==> src/rtl/run_controller.sv <==
// Run sequencer: sequences core reset/enable/pause, counts run cycles and collects per-hart results.
// Optional feature: define RUN_CTRL_FAIL_FAST_EN to end the run on the first fail report (reason 3).
module run_controller #(
  parameter int DATA_W          = 32,
  parameter int NUM_HARTS       = 1,
  parameter int RST_HOLD_CYCLES = 10,
  parameter int CNT_W           = 32
) (
  input  logic                          clk,
  input  logic                          reset,
  input  logic [2:0]                    ctrl_i,
  input  logic [CNT_W-1:0]              timeout_i,
  input  logic [DATA_W-1:0]             success_code_i,
  input  logic [NUM_HARTS-1:0]          done_valid_i,
  input  logic [NUM_HARTS*DATA_W-1:0]   done_value_i,
  output logic                          core_reset_o,
  output logic                          core_enable_o,
  output logic [CNT_W-1:0]              cycle_count_o,
  output logic [NUM_HARTS-1:0]          pass_mask_o,
  output logic [NUM_HARTS-1:0]          fail_mask_o,
  output logic                          stop_o,
  output logic [1:0]                    done_reason_o,
  output logic [2:0]                    state_o
);

  typedef enum logic [2:0] {
    IDLE     = 3'd0,
    RST_HOLD = 3'd1,
    ARMED    = 3'd2,
    RUN      = 3'd3,
    PAUSE    = 3'd4,
    DONE     = 3'd5
  } state_t;

  localparam int HOLD_W = (RST_HOLD_CYCLES > 1) ? $clog2(RST_HOLD_CYCLES) : 1;
  localparam logic [HOLD_W-1:0] HOLD_LAST = HOLD_W'(RST_HOLD_CYCLES - 1);

  state_t                state;
  logic [HOLD_W-1:0]     hold_cnt;
  logic [CNT_W-1:0]      timeout_q;
  logic [CNT_W-1:0]      cnt_inc;
  logic [DATA_W-1:0]     code_q;
  logic [NUM_HARTS-1:0]  hit;
  logic [NUM_HARTS-1:0]  fresh;
  logic [NUM_HARTS-1:0]  pass_d;
  logic [NUM_HARTS-1:0]  fail_d;
  logic                  all_in;
  logic                  timeout_hit;
  logic                  fail_stop;
  logic                  finish;
  logic [1:0]            finish_reason;

  assign state_o = state;

  // NOTE: every variable written in always_comb gets a default first, so no latch is inferred.
  always_comb begin
    hit = '0;
    for (int h = 0; h < NUM_HARTS; h++) begin
      hit[h] = (done_value_i[h*DATA_W +: DATA_W] == code_q);
    end
  end

  // Only a hart's first report counts; later strobes from a decided hart are masked off.
  assign fresh       = done_valid_i & ~(pass_mask_o | fail_mask_o);
  assign pass_d      = pass_mask_o | (fresh & hit);
  assign fail_d      = fail_mask_o | (fresh & ~hit);
  assign all_in      = &(pass_d | fail_d);
  assign cnt_inc     = (&cycle_count_o) ? cycle_count_o : cycle_count_o + 1'b1;
  assign timeout_hit = (timeout_q != '0) && (cnt_inc == timeout_q);

`ifdef RUN_CTRL_FAIL_FAST_EN
  assign fail_stop = |(fresh & ~hit);
`else
  assign fail_stop = 1'b0;
`endif

  // Completion beats timeout when both land on the same edge.
  always_comb begin
    finish        = fail_stop | all_in | ((state == RUN) & timeout_hit);
    finish_reason = 2'd2;
    if (fail_stop) begin
      finish_reason = 2'd3;
    end else if (all_in) begin
      finish_reason = 2'd1;
    end
  end

  // NOTE: sequential state uses non-blocking assignments so every flop samples pre-edge values.
  always_ff @(posedge clk or posedge reset) begin
    if (reset) begin
      state         <= IDLE;
      hold_cnt      <= '0;
      timeout_q     <= '0;
      code_q        <= '0;
      core_reset_o  <= 1'b1;
      core_enable_o <= 1'b0;
      cycle_count_o <= '0;
      pass_mask_o   <= '0;
      fail_mask_o   <= '0;
      stop_o        <= 1'b0;
      done_reason_o <= 2'd0;
    end else if (ctrl_i[1] && state != RST_HOLD) begin
      state         <= RST_HOLD;
      hold_cnt      <= '0;
      core_reset_o  <= 1'b1;
      core_enable_o <= 1'b0;
      cycle_count_o <= '0;
      pass_mask_o   <= '0;
      fail_mask_o   <= '0;
      stop_o        <= 1'b0;
      done_reason_o <= 2'd0;
    end else begin
      case (state)
        IDLE: begin
        end
        RST_HOLD: begin
          if (ctrl_i[1]) begin
            hold_cnt <= '0;
          end else if (hold_cnt == HOLD_LAST) begin
            state        <= ARMED;
            core_reset_o <= 1'b0;
          end else begin
            hold_cnt <= hold_cnt + 1'b1;
          end
        end
        ARMED: begin
          if (ctrl_i[0]) begin
            state         <= RUN;
            core_enable_o <= 1'b1;
            timeout_q     <= timeout_i;
            code_q        <= success_code_i;
          end
        end
        RUN, PAUSE: begin
          pass_mask_o <= pass_d;
          fail_mask_o <= fail_d;
          if (state == RUN) begin
            cycle_count_o <= cnt_inc;
          end
          if (finish) begin
            state         <= DONE;
            done_reason_o <= finish_reason;
            stop_o        <= 1'b1;
            core_enable_o <= 1'b0;
          end else if (state == RUN && !ctrl_i[0]) begin
            state         <= PAUSE;
            core_enable_o <= 1'b0;
          end else if (state == PAUSE && ctrl_i[0]) begin
            state         <= RUN;
            core_enable_o <= 1'b1;
          end
        end
        DONE: begin
          if (ctrl_i[2]) begin
            state        <= IDLE;
            stop_o       <= 1'b0;
            core_reset_o <= 1'b1;
          end
        end
        default: begin
          state        <= IDLE;
          core_reset_o <= 1'b1;
          stop_o       <= 1'b0;
        end
      endcase
    end
  end

endmodule
==> config.mk <==
export PLATFORM = ihp-sg13g2
export DESIGN_NAME = run_controller
export DESIGN_NICKNAME = d
export VERILOG_FILES = /design/src/rtl/run_controller.sv
export SDC_FILE = /design/constraint.sdc
export NUM_CORES = 1
export LEC_CHECK = 0
export ABC_AREA = 1
export BUFFER_PORTS_ARGS = -buffer_cell sg13g2_buf_2
export CAP_MARGIN = 10
export CORE_UTILIZATION = 25
export CTS_CLUSTER_DIAMETER = 40
export CTS_CLUSTER_SIZE = 4
export DETAILED_ROUTE_END_ITERATION = 8
export MAX_ROUTING_LAYER = Metal4
export PLACE_DENSITY_LB_ADDON = 0.3
export SKIP_CTS_REPAIR_TIMING = 1
export SYNTH_ARGS = -nofsm -noshare
export SYNTH_HDL_FRONTEND = slang
export SYNTH_SLANG_ARGS = --single-unit
==> constraint.sdc <==
create_clock -name clk -period 3.2 [get_ports clk]
set_clock_uncertainty 0.15 [all_clocks]
set_input_delay 0.16 -clock clk [delete_from_list [all_inputs] [get_ports clk]]
set_output_delay 0.16 -clock clk [all_outputs]
set_load 0.05 [all_outputs]
==> results of run 1 <==
==> sequential cells by signal, summed over array words and instances (netlist names), 2 cells and up <==
name	cells
state_o	3
cycle_count_o	32
timeout_q	32
code_q	32
hold_cnt	4
done_reason_o	2
==> kinds of logic (layout without fill, tap and decap cells) <==
group	Yosys count	in the layout
AOI/OAI and AO/OA	82	82
xor gates and xnor gates	55	55
buffers and inverters	105	397
DFF	110	110
muxes	42	42
and+or+nand+nor	391	391
==> layout make-up <==
type | instances | area [um2]
Clock inverter | 2 | 10.9
Sequential cell | 110 | 5390
Inverter | 80 | 435
Timing Repair Buffer | 298 | 3120
Clock buffer | 17 | 749
Multi-Input combinational cell | 570 | 5620
Fill cell | 2968 | 30100
==> per-stage QoR <==
step / total power (uW) / cells / setup slack [ps] / cell area (um2) / hold slack, ps
4_1_cts: 5130 / 990 / 16.4 / 13900 / -145
3_5_place_dp: 3970 / 971 / 29.9 / 13100 / 141
2_1_floorplan: 3570 / 785 / 60.7 / 11600 / 124
5_1_grt: 5460 / 1077 / -157 / 15300 / 31.4
6_report: 5190 / 1077 / 112 / 15300 / 31.0
3_3_place_gp: 3970 / 971 / 101 / 13100 / 146
==> tightest hold or removal path, stage by stage <==
cell and delay (ps):
buf_2 70, nand2_1 60, nand2_2 70, nand3_1 40
nand2_1 40
==> report_power, final <==
group	total, uW	switching (uW)	internal [uW]
sequential	2690	215	2480
clock	1150	395	751
combinational	1350	747	602
total	5190	1360	3830
==> path summary, 6_finish.rpt <==
check,startpoint,endpoint,cells past startpoint
min in group asynchronous,reset,core_reset_o,2
max in group asynchronous,reset,cycle_count_o[2],5
worst max-delay path,cycle_count_o[0],state_o[0],23
worst min-delay path,ctrl_i[0],core_enable_o,5
worst min register to register,stop_o,stop_o,2
worst max register to register,cycle_count_o[0],state_o[0],23
==> layer usage <==
metal / up-vias / track usage, % / share of wire [%] / routed length [um]
Metal5: - / - / 0 / 0
Metal4: 0 / 0.0209 / 1.2 / 334
Metal3: 59 / 10.9 / 49 / 14000
Metal2: 2715 / 12.8 / 50 / 14200
Metal1: 3209 / - / - / -
==> cell usage in the layout, fill, tap and decap left out, types with 3 or more instances in the layout <==
cell and count:
nand2b_1 8, nor2_1 69, nor2b_1 5, dfrbpq_1 109, nor2_2 9, buf_1 69
o21ai_1 41, a21oi_1 34, buf_4 8, nor3_2 10, a21o_1 3, xor2_1 25
a21oi_2 3, buf_2 154, nor4_1 7, inv_1 82, nand2_2 19, nor3_1 15
buf_16 16, nand3b_1 3, nand2_1 174, nand4_1 13, mux2_1 42, xnor2_1 30
dlygate4sd3_1 66, and2_1 4, nand3_1 52
==> results_dict.tcl, run 1 <==
set metrics [dict create \
    status "complete, but fails checks" \
    violations "max-fanout violations" \
    routabilityCongestion 0.718 \
    final_util_pct 33.7 \
    ys_top_cells_by_count "nand2_1, dfrbpq_1, inv_1, nor2_1, nand3_1" \
    cts.reportedPaths.clkPinSlew_ps 30 \
    synth_xor_area_share_pct 6.90 \
    rows 56 \
    synth_comb_area_leader "simple AND/OR/NAND/NOR gates" \
    via_per_inst 5.56 \
    drc 0 \
    fp.dieW_um 250 \
    grt_max_degree 17 \
    wire_per_inst_um 26.4 \
    synth.ff_latch_count 110 \
    grt_antenna_before_repair 0 \
    overflow 0 \
    grt_util_all_layers_pct 8.15 \
    synth_area_leader_cell "dfrbpq_1" \
    dieArea_um2 62600 \
    path_buf_inv 2 \
    ant_nets 0 \
    arrival_ps 3120 \
    cts.sinks 110 \
    synth-simple-area-share_pct 27.5 \
    slew_headroom_pct 85.7 \
    dr.pass1.iters 4 \
    min_period_ps 3090 \
    synthMuxAreaShare_pct 6.59 \
    nets 1179 \
    worst_pin_slew_ps 359 \
    setup_tns_ps 0 \
    diodes 0 \
    syn-instance-count 785 \
    crit_slowest_cell "nand3_1" \
    path_common_cell "nor3_2" \
    grt_pass1_vias 6113 \
    drv_fanout 1 \
    rsz0062_at_grt "yes" \
    end_kind "flop" \
    ff2ff_setup_slack_ps 110 \
    yosys-top-cells-area "dfrbpq_1, nand2_1, mux2_1, nor2_1, nand3_1" \
    cp.required_ps 3240 \
    startpoint_type "flop" \
    final-setup-viol-count 0 \
    synth_fp_nets 887 \
    grt_pass1_wl_um 41100 \
    floorplan.io_pins 144 \
    finalCritPeriodShare_pct 96.5 \
    taps 0 \
    clockBufferDepth 2 \
    crit_fanout 4 \
    maxCapViolations 0 \
    synth_compound_area_share_pct 6.58 \
    h-tree-depth 4 \
    hold_viol 0 \
    die_h_um 250 \
    start_util_pct 25.5 \
    core_area_um2 45400 \
    crit_type "reg -> reg" \
    cp_cell_sequence "nand3_1 -> nor3_2 -> nand4_1 -> nor3_2 -> nand4_1 -> nor3_2 -> nand4_1 -> nor3_2 -> buf_2 -> nand2_2 -> nor3_2 -> nand3_1 -> nand2_1 -> xnor2_1 -> nor2_1 -> nor2b_1 -> nand3_1 -> buf_4 -> nand4_1 -> nand2_1 -> nand2_2 -> nand3_1 -> nand2_1" \
    clk_latency_ps 300 \
    via_count 5983 \
    cts_tree "built" \
    drive_above_1_share_pct 20.8 \
    powerDensity_nw_per_um2 339 \
    synth.top_cell.area_share_pct 46.6 \
    p_leak_uw 1.98 \
    port-buffer-count 143 \
    cpPeakStageDelay_ps 200 \
    synth_area_um2 11600 \
    yosysSeqAreaShare_pct 46.6 \
    dp_hpwl_um 23000 \
    ys_warn_count 1 \
    hp-class "in -> reg" \
    clock.fmax_ghz 0.324 \
    ys_types 29 \
    syn_avg_cell_area_um2 14.7 \
    syn2layout_area_growth_pct 32.4 \
    postRouteWirelength_um 28500 \
    synth_most_common_cell "nand2_1" \
    dominantRegCellSynth "dfrbpq_1" \
    cts_buffers 17 \
    drt_iter0_drc 235 \
    root_buffer "buf_8" \
    path_delay_family "simple AND/OR/NAND/NOR gates" \
    slew_viol_final 0 \
    max-vdd-ir-drop_v 0.00459 \
]
Power figures use the tool's default switching activity.
==> run 2, diff against run 1 <==
--- a/config.mk
+++ b/config.mk
@@ -9,6 +9,7 @@
 export BUFFER_PORTS_ARGS = -buffer_cell sg13g2_buf_2
 export CAP_MARGIN = 10
 export CORE_UTILIZATION = 25
+export CTS_BUF_LIST = sg13g2_buf_4 sg13g2_buf_8
 export CTS_CLUSTER_DIAMETER = 40
 export CTS_CLUSTER_SIZE = 4
 export DETAILED_ROUTE_END_ITERATION = 8
==> run 2 against run 1 <==
Against the previous run:
- the run still ends with max-fanout violations unresolved
- hold slack better by 30 ps
- core utilization shrank 0.80 points
- sequential share of layout area is 0.86 points higher
- critical endpoint unchanged
==> results_dict.tcl, run 2 (synthesis gave the netlist of run 1 again) <==
set metrics [dict create \
    rsz0062_at_grt "yes" \
    setup_tns_ps 0 \
    ff2ff_setup_slack_ps 100 \
    dpl.cell_count 971 \
    path_delay_family "simple AND/OR/NAND/NOR gates" \
    routedLengthmetal2_um 14000 \
    p_int_uw 3470 \
    finalCritPeriodShare_pct 97.0 \
    diodes 0 \
    min_period_ps 3100 \
    grt_pass1_wl_um 41100 \
    total_power_uw 4770 \
    p_seq_share_pct 56.4 \
    worst_pin_slew_ps 365 \
    final_util_pct 32.9 \
    via_count 5987 \
    clock.fmax_ghz 0.322 \
    drive_above_1_share_pct 20.8 \
    violations "max-fanout violations" \
    port-buffer-count 143 \
    dp_hpwl_um 23000 \
    floorplan.io_pins 144 \
    fill_cells 3004 \
    hp-class "in -> reg" \
    grt_max_degree 17 \
    final-setup-viol-count 0 \
    p_leak_uw 1.99 \
    dieArea_um2 62600 \
    taps 0 \
    drv_fanout 1 \
    cp.required_ps 3170 \
    worstReg2RegStart "cycle_count_o[0]" \
    cts.sinks 110 \
    reg2reg_depth 25 \
    pwr-share-clk_pct 15.2 \
    drt_iter0_drc 287 \
    root_buffer "buf_8" \
    cts_tree "built" \
    hold-path-cell-count 4 \
    crit_slowest_cell "dfrbpq_2" \
    end_kind "flop" \
    wl_metal4_um 432 \
    grt_pass1_vias 6117 \
    nets 1178 \
    p_comb_share_pct 28.3 \
    path_buf_inv 3 \
    overflow 0 \
    rows 56 \
    status "complete, but fails checks" \
    grt_antenna_before_repair 0 \
    arrival_ps 3080 \
    route.metal3.wl_um 14000 \
    dr.pass1.iters 4 \
    h-tree-depth 4 \
    core_area_um2 45400 \
    clk_latency_ps 240 \
    fp.dieW_um 250 \
    cts_buffers 17 \
    start_util_pct 25.5 \
    clockBufferDepth 2 \
    slew_viol_final 0 \
    max-vdd-ir-drop_v 0.00436 \
    rr_endpoint "state_o[0]" \
    powerDensity_nw_per_um2 319 \
    postRouteWirelength_um 28400 \
    layout_commonest_cell "nand2_1" \
    die_h_um 250 \
    cts.reportedPaths.clkPinSlew_ps 40 \
    slew_headroom_pct 85.5 \
    cpPeakStageDelay_ps 200 \
    startpoint_type "flop" \
    cp_num_cells 25 \
    wire_per_inst_um 26.4 \
    p_sw_uw 1300 \
    maxCapViolations 0 \
    drc 0 \
    syn2layout_area_growth_pct 29.3 \
    ant_nets 0 \
    crit_fanout 8 \
    layout.cells.non_filler 1076 \
    final_cell_mix "nand2_1, buf_2, dfrbpq_1, inv_1" \
    swShare_pct 27.2 \
    top_regs "code_q: 32 flops, cycle_count_o: 32 flops, timeout_q: 32 flops" \
    routabilityCongestion 0.718 \
    hold_viol 0 \
    hp-start "done_valid_i" \
    grt_util_all_layers_pct 8.15 \
    crit_type "reg -> reg" \
    hold_end "fail_mask_o" \
    via_per_inst 5.56 \
]
[run 2: worst min-delay path, delay by kind of cell]
family                 cells  cell delay (ps)
AOI/OAI and AO/OA          1               50
buffers and inverters      1               60
and+or+nand+nor            2              140
[run 2: layout make-up]
cell class              instances  area [um2]  share of cell area [%]
inverters                      80         435                    2.91
repair buffers                297        3100                    20.7
flip-flops and latches        110        5390                    36.0
multi-input cells             570        5620                    37.6
clock buffers                  17         401                    2.68
clock inverters                 2        10.9                  0.0728
[run 2: worst max path at each step]
stage | from | slack [ps] | end
after CTS | cycle_count_o[0] | 10 | state_o[0]
final | cycle_count_o[0] | 100 | state_o[0]
after floorplan | cycle_count_o[0] | 60 | state_o[0]
after detailed placement | cycle_count_o[2] | 30 | state_o[0]
after global placement | cycle_count_o[0] | 100 | state_o[0]
after global routing | cycle_count_o[0] | -160 | state_o[0]
[run 2: metrics by stage]
stage,instance area (um2),worst slack [ps],hold slack (ps)
3_5_place_dp,13100,29.9,141
3_3_place_gp,13100,101,146
4_1_cts,13600,12.0,-88.6
6_report,15000,95.8,61.0
2_1_floorplan,11600,60.7,124
5_1_grt,15000,-161,39.8
[run 2: layer usage]
layer | track usage, % | vias up | share of wire, %
Metal1 | - | 3203 | -
Metal2 | 12.8 | 2707 | 49
Metal3 | 10.9 | 77 | 49
Metal4 | 0.0209 | 0 | 1.5
Metal5 | - | - | 0
[run 2: power by group through the flow]
| stage | logic [uW] | registers (uW) | clock network, uW |
|---|---|---|---|
| 2_1_floorplan | 858 | 2710 | 0 |
| 3_3_place_gp | 1250 | 2710 | 0 |
| 3_5_place_dp | 1260 | 2700 | 0 |
| 4_1_cts | 1260 | 2690 | 747 |
| 5_1_grt | 1500 | 2740 | 799 |
| 6_report | 1350 | 2690 | 726 |
